[src/rtl/gp_apb_master.sv]
`default_nettype none
// ============================================================================
// Module   : gp_apb_master
// Purpose  : Single-outstanding APB master. It accepts one command over a
//            valid/ready handshake, runs an APB SETUP/ACCESS transfer and
//            returns the result over a valid/ready response handshake.
// Revision : 1.0 - initial release
// ----------------------------------------------------------------------------
// Ports:
//   clk_i, rst_n_i         clock, asynchronous active-low reset
//   cmd_valid_i/ready_o    command handshake (ready only while idle)
//   cmd_write_i            1 = write, 0 = read
//   cmd_addr_i/wdata_i     command address / write data
//   rsp_valid_o/ready_i    response handshake
//   rsp_rdata_o            read data (0 for writes and timeouts)
//   rsp_slverr_o           slave error or timeout
//   rsp_timeout_o          transfer aborted by the ACCESS timeout
//   paddr_o, pwdata_o, pwrite_o, psel_o, penable_o   APB request
//   prdata_i, pready_i, pslverr_i                    APB completion
// Configuration:
//   GP_APB_MASTER_TIMEOUT_EN  when defined, an ACCESS phase that sees no
//                             pready_i for TIMEOUT_CYCLES cycles is aborted
//                             with slverr and timeout set. Otherwise ACCESS
//                             waits indefinitely and rsp_timeout_o is 0.
// ============================================================================
module gp_apb_master #(
  parameter int APB_ADDR_WIDTH = 32,
  parameter int APB_DATA_WIDTH = 32,
  parameter int TIMEOUT_CYCLES = 16
) (
  input  logic                      clk_i,
  input  logic                      rst_n_i,
  input  logic                      cmd_valid_i,
  output logic                      cmd_ready_o,
  input  logic                      cmd_write_i,
  input  logic [APB_ADDR_WIDTH-1:0] cmd_addr_i,
  input  logic [APB_DATA_WIDTH-1:0] cmd_wdata_i,
  output logic                      rsp_valid_o,
  input  logic                      rsp_ready_i,
  output logic [APB_DATA_WIDTH-1:0] rsp_rdata_o,
  output logic                      rsp_slverr_o,
  output logic                      rsp_timeout_o,
  output logic [APB_ADDR_WIDTH-1:0] paddr_o,
  output logic [APB_DATA_WIDTH-1:0] pwdata_o,
  output logic                      pwrite_o,
  output logic                      psel_o,
  output logic                      penable_o,
  input  logic [APB_DATA_WIDTH-1:0] prdata_i,
  input  logic                      pready_i,
  input  logic                      pslverr_i
);

  typedef enum logic [1:0] {
    IDLE   = 2'd0,
    SETUP  = 2'd1,
    ACCESS = 2'd2,
    RESP   = 2'd3
  } state_t;

  state_t r_state;
  state_t w_state_nxt;

  logic w_accept;
  logic w_complete;
  logic w_timeout;

  logic [APB_ADDR_WIDTH-1:0] r_paddr;
  logic [APB_DATA_WIDTH-1:0] r_pwdata;
  logic                      r_pwrite;
  logic [APB_DATA_WIDTH-1:0] r_rsp_rdata;
  logic                      r_rsp_slverr;

  assign w_accept   = cmd_valid_i & (r_state == IDLE);
  assign w_complete = (r_state == ACCESS) & pready_i;

`ifdef GP_APB_MASTER_TIMEOUT_EN
  localparam logic [15:0] c_timeout_last = 16'(TIMEOUT_CYCLES - 1);

  // Counts completed ACCESS cycles without pready_i; zeroed while in SETUP so
  // it reads 0 on the first ACCESS cycle.
  logic [15:0] r_access_cnt;
  logic        r_rsp_timeout;

  always_ff @(posedge clk_i or negedge rst_n_i) begin
    if (!rst_n_i) begin
      r_access_cnt <= 16'd0;
    end else if (r_state == SETUP) begin
      r_access_cnt <= 16'd0;
    end else if ((r_state == ACCESS) && !pready_i) begin
      r_access_cnt <= r_access_cnt + 16'd1;
    end
  end

  // A late pready_i on the final allowed cycle still completes normally.
  assign w_timeout = (r_state == ACCESS) & ~pready_i & (r_access_cnt == c_timeout_last);

  always_ff @(posedge clk_i or negedge rst_n_i) begin
    if (!rst_n_i) begin
      r_rsp_timeout <= 1'b0;
    end else if (w_complete) begin
      r_rsp_timeout <= 1'b0;
    end else if (w_timeout) begin
      r_rsp_timeout <= 1'b1;
    end
  end

  assign rsp_timeout_o = r_rsp_timeout;
`else
  assign w_timeout     = 1'b0;
  assign rsp_timeout_o = 1'b0;
`endif

  // State register
  always_ff @(posedge clk_i or negedge rst_n_i) begin
    if (!rst_n_i) begin
      r_state <= IDLE;
    end else begin
      r_state <= w_state_nxt;
    end
  end

  // Next-state logic
  always_comb begin
    w_state_nxt = r_state;
    case (r_state)
      IDLE:    if (w_accept) w_state_nxt = SETUP;
      SETUP:   w_state_nxt = ACCESS;
      ACCESS:  if (w_complete || w_timeout) w_state_nxt = RESP;
      RESP:    if (rsp_ready_i) w_state_nxt = IDLE;
      default: w_state_nxt = IDLE;
    endcase
  end

  // Request fields load only on accept, so they are stable for the whole
  // transfer and keep their last value afterwards.
  always_ff @(posedge clk_i or negedge rst_n_i) begin
    if (!rst_n_i) begin
      r_paddr  <= '0;
      r_pwdata <= '0;
      r_pwrite <= 1'b0;
    end else if (w_accept) begin
      r_paddr  <= cmd_addr_i;
      r_pwdata <= cmd_wdata_i;
      r_pwrite <= cmd_write_i;
    end
  end

  // Response fields load only at completion or timeout; prdata_i/pslverr_i
  // are ignored in every other cycle.
  always_ff @(posedge clk_i or negedge rst_n_i) begin
    if (!rst_n_i) begin
      r_rsp_rdata  <= '0;
      r_rsp_slverr <= 1'b0;
    end else if (w_complete) begin
      r_rsp_rdata  <= r_pwrite ? '0 : prdata_i;
      r_rsp_slverr <= pslverr_i;
    end else if (w_timeout) begin
      r_rsp_rdata  <= '0;
      r_rsp_slverr <= 1'b1;
    end
  end

  // Control outputs decode straight from the state register so the async
  // reset removes psel_o/penable_o/rsp_valid_o immediately. cmd_ready_o is
  // additionally gated by rst_n_i so it reads 0 while reset is held.
  assign cmd_ready_o  = rst_n_i & (r_state == IDLE);
  assign psel_o       = (r_state == SETUP) | (r_state == ACCESS);
  assign penable_o    = (r_state == ACCESS);
  assign rsp_valid_o  = (r_state == RESP);
  assign paddr_o      = r_paddr;
  assign pwdata_o     = r_pwdata;
  assign pwrite_o     = r_pwrite;
  assign rsp_rdata_o  = r_rsp_rdata;
  assign rsp_slverr_o = r_rsp_slverr;

endmodule
`default_nettype wire

[config.mk]
export PLATFORM = asap7
export DESIGN_NAME = gp_apb_master
export DESIGN_NICKNAME = d
export VERILOG_FILES = /design/src/rtl/gp_apb_master.sv
export SDC_FILE = /design/constraint.sdc
export NUM_CORES = 1
export LEC_CHECK = 0
export BUFFER_PORTS_ARGS = -buffer_cell BUFx2_ASAP7_75t_R
export CELL_PAD_IN_SITES_DETAIL_PLACEMENT = 0
export CELL_PAD_IN_SITES_GLOBAL_PLACEMENT = 1
export CORE_ASPECT_RATIO = 0.75
export CORE_UTILIZATION = 41
export CORNER = BC
export DETAILED_ROUTE_END_ITERATION = 8
export PLACE_DENSITY = 0.93
export SYNTH_ARGS = -nofsm -noshare
export SYNTH_HDL_FRONTEND = slang
export SYNTH_SLANG_ARGS = --single-unit
[constraint.sdc]
# times in ps, capacitances in fF
create_clock -name clk_i -period 400 [get_ports clk_i]
set_input_delay 40 -clock clk_i [delete_from_list [all_inputs] [get_ports clk_i]]
set_output_delay 40 -clock clk_i [all_outputs]
set_load 10 [all_outputs]
[asap7_excerpts/config.mk]
# From asap7/config.mk (excerpt)
# A value set with ?= is a default, which the design's own settings replace.
export DONT_USE_CELLS          = *x1p*_ASAP7* *xp*_ASAP7*
export DONT_USE_CELLS          += SDF* ICG*
export MIN_ROUTING_LAYER       ?= M2
export MIN_CLK_ROUTING_LAYER   ?= M4
export MAX_ROUTING_LAYER       ?= M7
[asap7_excerpts/tech.lef]
# From asap7/lef/asap7_tech_1x_201209.lef (excerpt)
LAYER M2
  TYPE ROUTING ;
  DIRECTION HORIZONTAL ;
  WIDTH 0.018 ;
  PITCH 0.045 0.036 ;
END M2
LAYER M3
  TYPE ROUTING ;
  DIRECTION VERTICAL ;
  PITCH 0.036 ;
  WIDTH 0.018 ;
END M3
LAYER M4
  TYPE ROUTING ;
  DIRECTION HORIZONTAL ;
  PITCH 0.048 ;
  WIDTH 0.024 ;
END M4
LAYER M5
  TYPE ROUTING ;
  DIRECTION VERTICAL ;
  PITCH 0.048 ;
  WIDTH 0.024 ;
END M5
LAYER M6
  TYPE ROUTING ;
  DIRECTION HORIZONTAL ;
  PITCH 0.064 ;
  WIDTH 0.032 ;
END M6
LAYER M7
  TYPE ROUTING ;
  DIRECTION VERTICAL ;
  PITCH 0.064 ;
  WIDTH 0.032 ;
  TYPE ROUTING ;
  DIRECTION VERTICAL ;
END M7
# From asap7/lef/asap7sc7p5t_28_R_1x_220121a.lef (excerpt)
SITE asap7sc7p5t
  CLASS CORE ;
  SIZE 0.054 BY 0.270 ;
END asap7sc7p5t
[asap7_excerpts/setRC.tcl]
# From asap7/setRC.tcl (excerpt)
# kohm/um and fF/um, for estimates until the routed wires are extracted.
set_layer_rc -layer M2 -resistance 4.62311E-02 -capacitance 1.84542E-01
set_layer_rc -layer M3 -resistance 3.63251E-02 -capacitance 1.53955E-01
set_layer_rc -layer M4 -resistance 2.03083E-02 -capacitance 1.89434E-01
set_layer_rc -layer M5 -resistance 1.93005E-02 -capacitance 1.71593E-01
set_layer_rc -layer M6 -resistance 1.18619E-02 -capacitance 1.76146E-01
set_layer_rc -layer M7 -resistance 1.25311E-02 -capacitance 1.47030E-01
set_wire_rc -signal -resistance 3.23151E-02 -capacitance 1.73323E-01
set_wire_rc -clock -resistance 5.13971E-02 -capacitance 1.44549E-01
[asap7_excerpts/cells.lib]
/* Parts of the Liberty data used for synthesis and timing (excerpt, values as in the source). It
   holds, for a selection of cell families, the type with the most total area after synthesis of the
   first run. Some cells of the worst setup path after synthesis of the first run are included. Some
   of that path's arcs have their delay table, in full. The other tables are samples, cut to their
   first index points. All files have the units and conditions of the first. Other cells, attributes
   and tables are omitted. */
/* asap7/lib/NLDM/asap7sc7p5t_AO_RVT_FF_nldm_211120.lib.gz */
library (asap7sc7p5t_AO_RVT_FF_nldm_211120) {
  delay_model : table_lookup;
  capacitive_load_unit (1,ff);
  leakage_power_unit : "1pW";
  time_unit : "1ps";
  voltage_unit : "1V";
  nom_temperature : 0;
  nom_voltage : 0.77;
  operating_conditions (PVT_0P77V_0C) {
    process : 1;
    temperature : 0;
    voltage : 0.77;
  }
  cell (AO21x1_ASAP7_75t_R) {
    area : 0.08748;
    leakage_power () {
      value : 82.0151;
    }
    pin (Y) {
      direction : output;
      function : "(A1 * A2) + (B)";
      max_capacitance : 46.08;
    }
    pin (A1) {
      direction : input;
      capacitance : 0.620008;
    }
    pin (A2) {
      direction : input;
      capacitance : 0.634173;
    }
    pin (B) {
      direction : input;
      capacitance : 0.634463;
    }
  }
}
/* asap7/lib/NLDM/asap7sc7p5t_INVBUF_RVT_FF_nldm_220122.lib.gz */
library (asap7sc7p5t_INVBUF_RVT_FF_nldm_211120) {
  lu_table_template (delay_template_7x7_x1) {
    variable_1 : input_net_transition;
    variable_2 : total_output_net_capacitance;
  }
  cell (BUFx2_ASAP7_75t_R) {
    area : 0.0729;
    pin (Y) {
      direction : output;
      function : "A";
      max_capacitance : 92.16;
      timing () {
        related_pin : "A";
        timing_sense : positive_unate;
        timing_type : combinational;
        cell_rise (delay_template_7x7_x1) {
          index_1 ("5, 10, 20, 40, 80, 160, 320");
          index_2 ("1.44, 2.88, 5.76, 11.52, 23.04, 46.08, 92.16");
          values ( \
            "12.833, 15.1458, 19.2469, 27.0069, 42.2618, 72.6543, 133.354", \
            "14.375, 16.6819, 20.7855, 28.5441, 43.7948, 74.1835, 134.892", \
            "17.1077, 19.4002, 23.4934, 31.2509, 46.5124, 76.8973, 137.61", \
            "20.8177, 23.184, 27.2907, 35.1222, 50.3904, 80.7705, 141.482", \
            "25.6039, 28.1015, 32.3042, 40.0777, 55.4388, 85.8452, 146.558", \
            "31.6728, 34.398, 38.8072, 46.5747, 61.8341, 92.0182, 152.527", \
            "38.4882, 41.6179, 46.4592, 54.3858, 69.8277, 100.137, 160.306" \
          );
        }
      }
    }
    pin (A) {
      direction : input;
      capacitance : 0.577042;
    }
  }
}
/* asap7/lib/NLDM/asap7sc7p5t_SIMPLE_RVT_FF_nldm_211120.lib.gz */
library (asap7sc7p5t_SIMPLE_RVT_FF_nldm_250407) {
  lu_table_template (delay_template_7x7) {
    variable_1 : input_net_transition;
    variable_2 : total_output_net_capacitance;
  }
  cell (AND3x1_ASAP7_75t_R) {
    area : 0.08748;
    pin (Y) {
      direction : output;
      function : "(A * B * C)";
      max_capacitance : 46.08;
      timing () {
        related_pin : "B";
        timing_sense : positive_unate;
        timing_type : combinational;
        cell_rise (delay_template_7x7) {
          index_1 ("5, 10, 20, 40, 80, 160, 320");
          index_2 ("0.72, 1.44, 2.88, 5.76, 11.52, 23.04, 46.08");
          values ( \
            "16.7725, 19.377, 23.8259, 31.8249, 47.072, 77.2787, 137.556", \
            "17.7186, 20.3156, 24.7689, 32.771, 48.0234, 78.2219, 138.515", \
            "19.5793, 22.1907, 26.653, 34.652, 49.9277, 80.1295, 140.418", \
            "22.2795, 24.9614, 29.5257, 37.6974, 53.023, 83.2383, 143.532", \
            "26.2325, 28.9676, 33.5729, 41.7565, 57.2065, 87.5833, 147.897", \
            "31.7725, 34.6854, 39.4779, 47.7063, 63.1082, 93.4879, 153.993", \
            "39.2848, 42.629, 47.7858, 56.3258, 71.9671, 102.407, 162.912" \
          );
        }
      }
    }
    pin (A) {
      direction : input;
      capacitance : 0.653322;
    }
    pin (B) {
      direction : input;
      capacitance : 0.612447;
    }
    pin (C) {
      direction : input;
      capacitance : 0.645417;
    }
  }
  cell (NOR2x1_ASAP7_75t_R) {
    area : 0.08748;
    cell_leakage_power : 45.8729;
    leakage_power () {
      value : 45.8729;
    }
    pin (Y) {
      direction : output;
      function : "(!A * !B)";
      max_capacitance : 46.08;
    }
    pin (A) {
      direction : input;
      capacitance : 1.08944;
    }
    pin (B) {
      direction : input;
      capacitance : 1.10419;
    }
  }
}
/* asap7/lib/NLDM/asap7sc7p5t_SEQ_RVT_FF_nldm_220123.lib */
library (asap7sc7p5t_SEQ_RVT_FF_nldm_220123) {
  lu_table_template (delay_template_7x7) {
    variable_1 : input_net_transition;
    variable_2 : total_output_net_capacitance;
  }
  power_lut_template (passive_power_template_7x1) {
    variable_1 : input_transition_time;
  }
  cell (DFFASRHQNx1_ASAP7_75t_R) {
    area : 0.37908;
    leakage_power () {
      value : 190.671;
    }
    pin (QN) {
      direction : output;
      function : "IQN";
      max_capacitance : 46.08;
      timing () {
        related_pin : "CLK";
        timing_sense : non_unate;
        timing_type : rising_edge;
        cell_rise (delay_template_7x7) {
          index_1 ("5, 10, 20, 40, 80, 160, 320");
          index_2 ("0.72, 1.44, 2.88, 5.76, 11.52, 23.04, 46.08");
          values ( \
            "36.9439, 40.4758, 46.3054, 55.9834, 72.4464, 103.23, 163.707", \
            "38.459, 42.001, 47.8334, 57.5094, 74.0094, 104.727, 165.441", \
            "41.1668, 44.7092, 50.5411, 60.2201, 76.7139, 107.432, 168.159", \
            "45.1073, 48.6359, 54.4694, 64.1477, 80.6348, 111.372, 172.001", \
            "50.24, 53.786, 59.6159, 69.2883, 85.7843, 116.456, 177.253", \
            "56.9003, 60.432, 66.263, 75.9417, 92.3965, 123.158, 183.723", \
            "64.9872, 68.507, 74.3301, 83.9773, 100.474, 131.281, 191.669" \
          );
        }
      }
    }
    pin (CLK) {
      direction : input;
      capacitance : 0.503152;
      internal_power () {
        when : "(!D * !RESETN * !SETN * !QN)";
        rise_power (passive_power_template_7x1) {
          index_1 ("5, 10, 20");
          values ( \
            "0.3345, 0.32966, 0.324972" \
          );
        }
      }
    }
    pin (D) {
      direction : input;
      capacitance : 0.623429;
    }
    pin (RESETN) {
      direction : input;
      capacitance : 0.802909;
    }
    pin (SETN) {
      direction : input;
      capacitance : 1.16446;
    }
    ff (IQN,IQNN) {
      clear : "!SETN";
      clocked_on : "CLK";
      next_state : "!D";
      preset : "!RESETN";
    }
  }
}
Cells and area after synthesis of the first run, for the excerpt's cell types

Instances and area:

| library cell     | count | area of all instances (um2) |
|---|---|---|
| DFFASRHQNx1      | 100   | 37.908 |
| AO21x1           | 98    | 8.573 |
| NOR2x1           | 66    | 5.774 |
| BUFx2            | 18    | 1.312 |
| AND3x1           | 1     | 0.087 |
| other types (16) | 159   | 11.547 |
| all cells        | 442   | 65.202 |

Slew, load and delay along the worst setup path after synthesis of the first run

OpenSTA, ideal clock, no wires.

Path type: flip-flop to output port
Clock arrival at the launching flip-flop: 0.0 ps

Arc by arc:

| library cell | timing arc | transitions  | input transition (ps) | fanout | load capacitance (fF) | arc delay (ps) | arrival at the output (ps) |
|---|---|---|---|---|---|---|---|
| DFFASRHQNx1  | CLK to QN  | rise to rise | 0.0                   | 5      | 3.46                  | 46.7           | 46.7 |
| BUFx2        | A to Y     | rise to rise | 30.7                  | 10     | 7.15                  | 27.4           | 74.1 |
| AND3x1       | B to Y     | rise to rise | 24.5                  | 1      | 10.00                 | 46.6           | 120.7 |

Arrival time: 120.7 ps
Data required time: 360.0 ps
Setup slack: 239.3 ps

==> results.py, run 1 <==
metrics = {
    "floorplan": {
        "core_area_um2": 157,
        "dieArea_um2": 214,
        "die_h_um": 12.9,
        "dieWidth_um": 16.6,
        "number_of_top_level_design_ports": 206,
        "core.rowCount": 40,
        "start_util_pct": 41.6,
    },
    "global_routing": {
        "gr-usage-m2_pct": 19.0,
        "gr-usage-m3_pct": 15.3,
        "grt_pass1_wl_mm": 2.40,
        "grt_most_used_layer": "M2",
        "gr-usage-m4_pct": 5.81,
        "grt_max_degree": 101,
        "global_route.usage.total_pct": 8.64,
        "grt-ovfl-total": 0,
        "first_global_vias": 4870,
    },
    "layout": {
        "instances_no_fill": 878,
        "post_route_cells_drive_above_1_share_pct": 36.8,
        "fillCellCount": 796,
        "layout.nets": 896,
        "seq_area_um2": 37.9,
        "antennaDiodeCount": 0,
        "area_growth_syn_to_layout_pct": 38.2,
        "multiInputGateArea_um2": 19.3,
    },
    "critical_path": {
        "critPathCaptureType": "flip-flop",
        "reg2reg_depth": 5,
        "r2r_setup_slack_ps": 129,
        "max_stage_delay_ps": 54,
        "cp-start-kind": "flip-flop",
        "crit_path_cell_trace": "BUFx3 > AND3x4 > BUFx3 > NOR2x1 > AO21x1",
        "arrival_ps": 306,
        "master_of_the_slowest_instance_on_the_critical_path": "BUFx3",
        "critical_path_class": "reg2reg",
        "path_max_fanout": 71,
        "reg_to_reg_end": "paddr_o[25]",
        "cp_common_cell": "BUFx3",
        "timing.critical_path.required_ps": 435,
        "timing.rr.start": "r_state[0]",
    },
    "logic_synthesis": {
        "avgSynthCellArea_um2": 0.148,
        "synth.ff_latch_count": 100,
        "synth-seq-area-share_pct": 58.1,
        "syn_inst": 442,
        "netlist-cell-type-count": 21,
        "synthesis.yosys.warnings": 1,
        "synth_area_um2": 65.2,
    },
    "clock_network": {
        "clock_path_buffers": 2,
        "insertion_delay_ps": 47,
        "tritoncts": "done",
        "clock_sink_count": 100,
        "clock-root-buffer": "BUFx4",
        "postCtsSetupBuffers": 0,
        "cts_made_buffers": 9,
        "clkTransAtPathRegs_ps": 20,
        "cts.repair.resized": 0,
        "htreeDepth": 3,
    },
    "power_and_ir_drop": {
        "p_leak_nw": 38.3,
        "ir_drop_mv": 8.16,
        "cellPowerDensity_mw_per_mm2": 27600,
        "power.total_mw": 2.48,
    },
    "timing": {
        "timing.max_slew.rel_slack_pct": 33.6,
        "fin_worst_skew_ps": 2.41,
        "finalSetupViolCount": 0,
        "finalWorstPathRequiredPeriod_ps": 271,
        "max_slew.worst_pin.slew_ps": 212,
        "fmax_mhz": 3680,
        "setup_total_negative_slack_ps": 0,
        "final_hold_viol_count": 0,
        "finalCritPeriodShare_pct": 67.9,
        "grt_setup_unrepaired": "false",
        "maxSlewViolCount": 0,
    },
    "detailed_routing": {
        "drt_iter0_markers": 179,
        "post_drt_via_cell_ratio": 6.05,
        "routed_wirelength_mm": 1.55,
        "dr.pass1.iters": 4,
        "antenna_violating_nets_post_route": 0,
        "vias": 5314,
        "wl_per_cell_um": 1.76,
        "drt_drc_violations_left": 0,
    },
    "worst_hold_path": {
        "hold_start": "cmd_write_i",
        "worstHoldPathType": "in2reg",
        "hold-path-cell-count": 2,
        "whs_endpoint": "pwrite_o",
    },
    "placement": {
        "io_buffer_count": 204,
        "gpl.final_weighted_congestion": 0.575,
        "place_hpwl_mm": 1.12,
        "place_inst": 798,
    },
    "run": {
        "max_cap_violations": 0,
    },
    "status": {
        "status": "complete, no violations",
    },
}
sequential cells by signal (all words and copies together) (netlist names):
register      count
pwdata_o         32
rsp_rdata_o      32
pwrite_o          1
rsp_slverr_o      1
r_state           2
paddr_o          32
Yosys cell counts (all sizes together):
cell       instances  share of area [%]
AND4               1               0.16
AND5              32                5.7
AOI21              1               0.18
NAND2              2               0.27
INV              101                6.8
OR3                1               0.13
AO21              98                 13
DFFASRHQN        100                 58
AND3               2               0.45
BUF               32                5.3
NOR2              66                8.9
XOR2               1               0.25
TIELO              1              0.067
AND2               2               0.27
AO32               1               0.18
TIEHI              1              0.067
power by group:
group	internal (mW)	switching (mW)	total [mW]
clock	0.0872	0.122	0.210
sequential	0.641	0.136	0.777
combinational	0.459	1.04	1.50
total	1.19	1.30	2.48
final cells by class:
cell class | count | share of cell area, %
Timing Repair Buffer | 273 | 22.2
Multi-Input combinational cell | 207 | 21.4
Tie cell | 101 | 4.90
Clock buffer | 13 | 1.57
Inverter | 101 | 4.92
Tap cell | 80 | 2.59
Sequential cell | 100 | 42.1
Clock inverter | 3 | 0.275
worst max-delay path by stage:
stage | startpoint | endpoint | depth (start not counted)
6_report | r_state[0] | paddr_o[25] | 5
5_1_grt | r_state[0] | paddr_o[1] | 5
4_1_cts | r_state[1] | penable_o | 3
3_5_place_dp | r_state[0] | paddr_o[25] | 5
3_3_place_gp | r_state[0] | pwdata_o[2] | 5
2_1_floorplan | r_state[0] | cmd_ready_o | 2
timing repair:
item,CTS,global route
endpoints found under the hold margin,16,48
hold buffers,16,48
setup endpoints to repair,0,0
routing by layer:
layer | share of wire, % | wire length (um) | vias to the layer above
M2 | 36 | 554 | 2731
M6 | 0 | 0 | 0
M1 | - | - | 1998
M3 | 45 | 695 | 467
M7 | 0 | 0 | -
M4 | 14 | 218 | 118
M5 | 5.0 | 78 | 0
placed cells by master (no fill, tap or decap), types with 2 or more instances in the layout:
cell,count
TIEHIx1,100
DFFASRHQNx1,100
INVx4,2
INVx1,100
BUFx2,270
AO21x1,98
BUFx8,2
BUFx3,4
BUFx4,9
AND5x1,32
NAND2x1,2
AND2x2,2
NOR2x1,66
kinds of logic (layout without fill, tap and decap cells):
kind of cell	count (synthesis)	after routing	share of synthesized area (%)
flip-flops	100	100	58.1
buffers and inverters	133	390	12.1
XOR/XNOR	1	1	0.246
other	2	101	0.134
AND/OR/NAND/NOR	106	106	15.9
AO/OA/AOI/OAI	100	100	13.5
critical path, delay by kind of cell (launching register included):
kind,cells,cell delay [ps]
AOI/OAI and AO/OA,1,14
buffers and inverters,2,86
DFF,1,41
and+or+nand+nor,2,63
metrics by stage:
step / instance area (um^2) / hold slack, ps / worst slack [ps] / utilization [%]
floorplan: 69.5 / 23.1 / 239 / -
global placement: 83.8 / 47.7 / 165 / 53.4
detailed placement: 83.8 / 47.7 / 159 / 53.4
CTS: 86.6 / 0.0230 / 149 / 55.2
global route: 90.1 / 0.0546 / 126 / 57.4
finish: 90.1 / 3.67 / 129 / 57.4
(Power assumes the default switching activity.)
==> run 2: changes to the inputs <==
--- a/config.mk
+++ b/config.mk
@@ -9,10 +9,10 @@
 export CELL_PAD_IN_SITES_DETAIL_PLACEMENT = 0
 export CELL_PAD_IN_SITES_GLOBAL_PLACEMENT = 1
 export CORE_ASPECT_RATIO = 0.75
-export CORE_UTILIZATION = 41
+export CORE_UTILIZATION = 38
 export CORNER = BC
 export DETAILED_ROUTE_END_ITERATION = 8
-export PLACE_DENSITY = 0.93
+export PLACE_DENSITY = 0.88
 export SYNTH_ARGS = -nofsm -noshare
 export SYNTH_HDL_FRONTEND = slang
 export SYNTH_SLANG_ARGS = --single-unit
==> constraint.sdc (replaced) <==
# times in ps, capacitances in fF
create_clock -name clk_i -period 270 [get_ports clk_i]
set_input_delay 27 -clock clk_i [delete_from_list [all_inputs] [get_ports clk_i]]
set_output_delay 27 -clock clk_i [all_outputs]
set_load 10 [all_outputs]
==> run 2 against run 1 <==
  * The flow now finishes with violations (negative hold slack)
  * Critical endpoint is now penable_o
  * Setup slack worse by 99 ps
  * First-iteration DRC count down 32%
  * Register-to-register slack worse by 58 ps
  * Critical path depth down 2
  * Largest power group unchanged
  * Combinational power up 52%
  * Clock power up 59%
  * Wire length up 10%
  * Flip-flop and latch count unchanged
  * Power up 51%
  * Utilization up 0.89 points
  * Cell count up 11%
  * Clock-buffer cell count down 2
==> results.py, run 2 (synthesized netlist as in run 1, its figures left out) <==
metrics = {
    "detailed_routing": {
        "m2Wirelength_um": 598,
        "route.m3.wl_um": 741,
        "post_drt_via_cell_ratio": 5.97,
        "wl_per_cell_um": 1.75,
        "m4_length_um": 266,
        "routed_wirelength_mm": 1.71,
        "drt_iter0_markers": 122,
        "vias": 5811,
        "antenna_violating_nets_post_route": 0,
        "drt_drc_violations_left": 0,
        "dr.pass1.iters": 4,
    },
    "global_routing": {
        "gr-usage-m3_pct": 16.4,
        "global_route.usage.total_pct": 8.99,
        "grt_max_degree": 101,
        "grt_most_used_layer": "M2",
        "grt_pass1_wl_mm": 2.68,
        "first_global_vias": 5562,
        "gr-usage-m2_pct": 19.4,
        "grt-ovfl-total": 0,
        "gr-usage-m4_pct": 5.36,
    },
    "floorplan": {
        "dieWidth_um": 17.1,
        "number_of_top_level_design_ports": 206,
        "core_area_um2": 167,
        "core.rowCount": 41,
        "start_util_pct": 39.1,
        "die_h_um": 13.3,
        "dieArea_um2": 229,
    },
    "clock_network": {
        "tritoncts": "done",
        "insertion_delay_ps": 50,
        "clock_sink_count": 100,
        "clock-root-buffer": "BUFx4",
        "clkTransAtPathRegs_ps": 22,
        "htreeDepth": 3,
        "cts.repair.resized": 0,
        "clock_path_buffers": 2,
        "cts_made_buffers": 9,
        "postCtsSetupBuffers": 0,
        "holdBufCountCts": 138,
    },
    "critical_path": {
        "arrival_ps": 213,
        "crit_path_cell_trace": "INVx2 > AND2x2 > BUFx2",
        "critPathCaptureType": "output pin",
        "critical_path_class": "reg2out",
        "path_max_fanout": 35,
        "cp-start-kind": "flip-flop",
        "timing.critical_path.required_ps": 243,
        "master_of_the_slowest_instance_on_the_critical_path": "DFFASRHQNx1",
        "max_stage_delay_ps": 64,
        "timing.rr.start": "r_state[1]",
        "setup.worst_path.start": "r_state[1]",
    },
    "layout": {
        "final_common_cell": "BUFx2",
        "antennaDiodeCount": 0,
        "area_growth_syn_to_layout_pct": 49.2,
        "post-route-cell-area_um2": 97.3,
        "instances_no_fill": 973,
        "top_library_cells_by_usage_in_the_layout_fill_and_taps_aside": "BUFx2 (356), INVx1 (100), DFFASRHQNx1 (100), TIEHIx1 (100), AO21x1 (98)",
        "layout.nets": 989,
        "post_route_cells_drive_above_1_share_pct": 43.4,
        "layout.core_utilization_pct": 58.3,
    },
    "power_and_ir_drop": {
        "power.total_mw": 3.75,
        "p_leak_nw": 42.9,
        "ir_drop_mv": 15.2,
        "cellPowerDensity_mw_per_mm2": 38500,
    },
    "timing": {
        "fin_worst_skew_ps": 4.11,
        "maxSlewViolCount": 0,
        "finalSetupViolCount": 0,
        "finalHoldWorstSlack_ps": -0.855,
        "post-route-worst-setup-slack_ps": 30.0,
        "timing.max_slew.rel_slack_pct": 49.5,
        "final_hold_viol_count": 2,
        "setup_total_negative_slack_ps": 0,
        "finalWorstPathRequiredPeriod_ps": 240,
        "max_slew.worst_pin.slew_ps": 162,
        "grt_setup_unrepaired": "false",
        "fmax_mhz": 4170,
        "finalCritPeriodShare_pct": 88.9,
    },
    "placement": {
        "gpl.final_weighted_congestion": 0.553,
        "io_buffer_count": 204,
        "pre_cts_ws_ps": 85.5,
        "place_hpwl_mm": 1.15,
        "placement.cell_area_um2": 84.4,
        "place_inst": 805,
    },
    "status": {
        "status": "complete, but fails checks",
        "violations_in_the_final_reports": "negative hold slack",
    },
    "run": {
        "max_cap_violations": 0,
    },
    "worst_hold_path": {
        "worstHoldPathType": "in2async",
    },
}
## run 2: worst paths after layout
| check | end | slack (ps) | cells after the start |
|---|---|---|---|
| max reg2reg | pwdata_o[23] | 70 | 4 |
| max | penable_o | 30 | 3 |
| min in group clk_i | rsp_rdata_o[11] | 3 | 3 |
| max in group asynchronous | pwdata_o[31] | 221 | 2 |
| min | pwdata_o[29] | -0.9 | 2 |
| min reg2reg | rsp_rdata_o[1] | 48 | 2 |
## run 2: report_power, final
part,internal [mW],switching [mW],total [mW]
combinational,0.705,1.57,2.28
clock,0.136,0.197,0.333
sequential,0.950,0.186,1.14
total,1.79,1.96,3.75
## run 2: critical path, delay by kind of cell (launching register included)
kind	cells	cell delay, ps
buffers and inverters	2	68
DFF	1	64
and+or+nand+nor	1	29
## run 2: cell type report
| type | count | area (um^2) |
|---|---|---|
| tie cells | 101 | 4.42 |
| well taps | 82 | 2.39 |
| clock inverters | 5 | 0.481 |
| repair buffers | 366 | 27.0 |
| inverters | 101 | 4.43 |
| clock buffers | 11 | 1.33 |
| flip-flops and latches | 100 | 37.9 |
| fillers | 801 | 69.5 |
| multi-input cells | 207 | 19.3 |
## run 2: per-layer routing
layer / up-vias / part of all wire (%)
M6: 0 / 0
M1: 2184 / -
M5: 0 / 5.8
M2: 3000 / 35
M4: 112 / 16
M7: - / 0
M3: 515 / 43
==> run 3: changes to the inputs <==
--- a/config.mk
+++ b/config.mk
@@ -8,7 +8,6 @@
 export BUFFER_PORTS_ARGS = -buffer_cell BUFx2_ASAP7_75t_R
 export CELL_PAD_IN_SITES_DETAIL_PLACEMENT = 0
 export CELL_PAD_IN_SITES_GLOBAL_PLACEMENT = 1
-export CORE_ASPECT_RATIO = 0.75
 export CORE_UTILIZATION = 38
 export CORNER = BC
 export DETAILED_ROUTE_END_ITERATION = 8
==> run 3 against run 2 <==
  * The flow finishes with violations (negative hold slack, max-slew violations)
  * Clock-buffer cell count is 3 higher
  * Die area is 0.25% lower
  * Power is 0.16% higher
  * Design area is 1.2% lower
  * Critical path depth stayed put
  * Setup slack worse by 6.0 ps
  * Highest routed layer unchanged
==> results.py, run 3 (synthesized netlist as in run 1, its figures left out) <==
metrics = {
    "critical_path": {
        "reg_to_reg_end": "paddr_o[1]",
        "arrival_ps": 219,
        "path_max_fanout": 30,
        "critPathCaptureType": "output pin",
        "crit_path_end": "psel_o",
        "timing.critical_path.required_ps": 243,
        "cp-start-kind": "flip-flop",
        "r2r_setup_slack_ps": 66,
        "timing.rr.start": "r_state[0]",
        "critical_path_class": "reg2out",
        "setup.worst_path.start": "r_state[0]",
        "reg2reg_depth": 4,
    },
    "timing": {
        "maxSlewViolCount": 21,
        "fin_worst_skew_ps": 2.92,
        "finalSetupViolCount": 0,
        "final_hold_viol_count": 1,
        "grt_setup_unrepaired": "false",
        "post-route-worst-setup-slack_ps": 24.0,
        "max_slew.worst_pin.slew_ps": 327,
        "finalHoldWorstSlack_ps": -1.86,
        "timing.max_slew.rel_slack_pct": -2.30,
        "setup_total_negative_slack_ps": 0,
        "finalWorstPathRequiredPeriod_ps": 246,
        "fmax_mhz": 4060,
        "finalCritPeriodShare_pct": 91.1,
    },
    "global_routing": {
        "grt-ovfl-total": 0,
        "grt_pass1_wl_mm": 2.55,
        "grt_max_degree": 101,
        "global_route.usage.total_pct": 8.56,
        "first_global_vias": 5471,
    },
    "layout": {
        "top_library_cells_by_usage_in_the_layout_fill_and_taps_aside": "BUFx2 (332), INVx1 (100), DFFASRHQNx1 (100), TIEHIx1 (100), AO21x1 (98)",
        "post_route_cells_drive_above_1_share_pct": 41.8,
        "layout.nets": 964,
        "fillCellCount": 845,
        "multiInputGateArea_um2": 19.3,
        "area_growth_syn_to_layout_pct": 47.4,
        "final_common_cell": "BUFx2",
        "antennaDiodeCount": 0,
        "seq_area_um2": 37.9,
    },
    "clock_network": {
        "cts.repair.resized": 0,
        "clock-root-buffer": "BUFx4",
        "clock_path_buffers": 2,
        "cts_made_buffers": 9,
        "clkTransAtPathRegs_ps": 21,
        "tritoncts": "done",
        "htreeDepth": 3,
        "insertion_delay_ps": 48,
        "clock_sink_count": 100,
    },
    "worst_hold_path": {
        "worstHoldPathType": "in2async",
    },
    "floorplan": {
        "core.rowCount": 48,
        "dieArea_um2": 228,
        "start_util_pct": 38.5,
        "dieWidth_um": 15.1,
        "die_h_um": 15.1,
        "core_area_um2": 169,
        "number_of_top_level_design_ports": 206,
    },
    "power_and_ir_drop": {
        "net_sw_power_mw": 1.93,
        "power_report.internal_total_mw": 1.82,
        "p_leak_nw": 42.1,
        "sequentialPowerShare_pct": 30.5,
        "power.total_mw": 3.75,
        "cellPowerDensity_mw_per_mm2": 39000,
        "ir_drop_mv": 6.66,
        "power.share.switching_pct": 51.4,
        "power.clock.fraction_pct": 9.3,
        "power.share.combinational_pct": 60.2,
    },
    "detailed_routing": {
        "vias": 5655,
        "antenna_violating_nets_post_route": 0,
        "routed_wirelength_mm": 1.62,
        "post_drt_via_cell_ratio": 5.88,
        "drt_drc_violations_left": 0,
        "drt_iter0_markers": 150,
        "wl_per_cell_um": 1.68,
        "dr.pass1.iters": 4,
    },
    "placement": {
        "io_buffer_count": 204,
        "pre_cts_ws_ps": 75.9,
        "place_hpwl_mm": 1.16,
        "gpl.final_weighted_congestion": 0.597,
    },
    "status": {
        "violations_in_the_final_reports": "negative hold slack, max-slew violations",
        "status": "complete, but fails checks",
    },
    "run": {
        "max_cap_violations": 0,
    },
}
[run 3: per-layer routing]
metal	GRT usage (%)	routed length [um]	up-vias
M1	-	-	2134
M2	18.6	545	2944
M3	16.9	776	471
M4	3.10	211	106
M5	3.46	84	0
M6	0	0	0
M7	0	0	-
[run 3: worst max-delay path, stage by stage (launching register included)]
cell and delay (ps):
DFFASRHQNx1 67, BUFx3 37, XOR2x2 34, BUFx2 25
[run 3: power by group through the flow]
stage / Clock [mW] / Combinational (mW) / Sequential [mW]
4_1_cts: 0.357 / 2.25 / 1.14
2_1_floorplan: 0 / 1.83 / 1.12
5_1_grt: 0.371 / 2.32 / 1.16
6_report: 0.350 / 2.26 / 1.14
3_3_place_gp: 0 / 2.20 / 1.16
3_5_place_dp: 0 / 2.22 / 1.15
[run 3: layout make-up]
type | count | share of cell area [%]
clock buffers | 14 | 1.88
flip-flops and latches | 100 | 39.4
inverters | 101 | 4.61
repair buffers | 341 | 26.3
well taps | 96 | 2.91
multi-input cells | 207 | 20.1
clock inverters | 2 | 0.167
tie cells | 101 | 4.60
[run 3: metrics by stage]
stage	std cells	area [um^2]	util [%]
2_1_floorplan	541	69.5	-
3_3_place_gp	819	84.9	50.1
3_5_place_dp	819	84.9	50.1
4_1_cts	948	95.1	56.2
5_1_grt	962	96.1	56.8
6_report	962	96.1	56.8
[run 3: worst min-delay path by stage]
| stage | endpoint | startpoint | depth (start not counted) | slack (ps) |
|---|---|---|---|---|
| after global routing | pwdata_o[19] | cmd_wdata_i[19] | 3 | 0.1 |
| after detailed placement | r_state[1] | rsp_ready_i | 2 | 38 |
| after global placement | r_state[1] | rsp_ready_i | 2 | 37 |
| final | rsp_rdata_o[4] | rst_n_i | 3 | -2 |
| after floorplan | paddr_o[0] | rst_n_i | 0 | 10 |
| after CTS | paddr_o[31] | cmd_addr_i[31] | 3 | 0.01 |
[run 3: what timing repair did]
item / CTS / global route
hold buffers: 113 / 14
setup buffers: 0 / 0
endpoints found under the setup margin: 0 / 0
endpoints found under the hold margin: 68 / 17
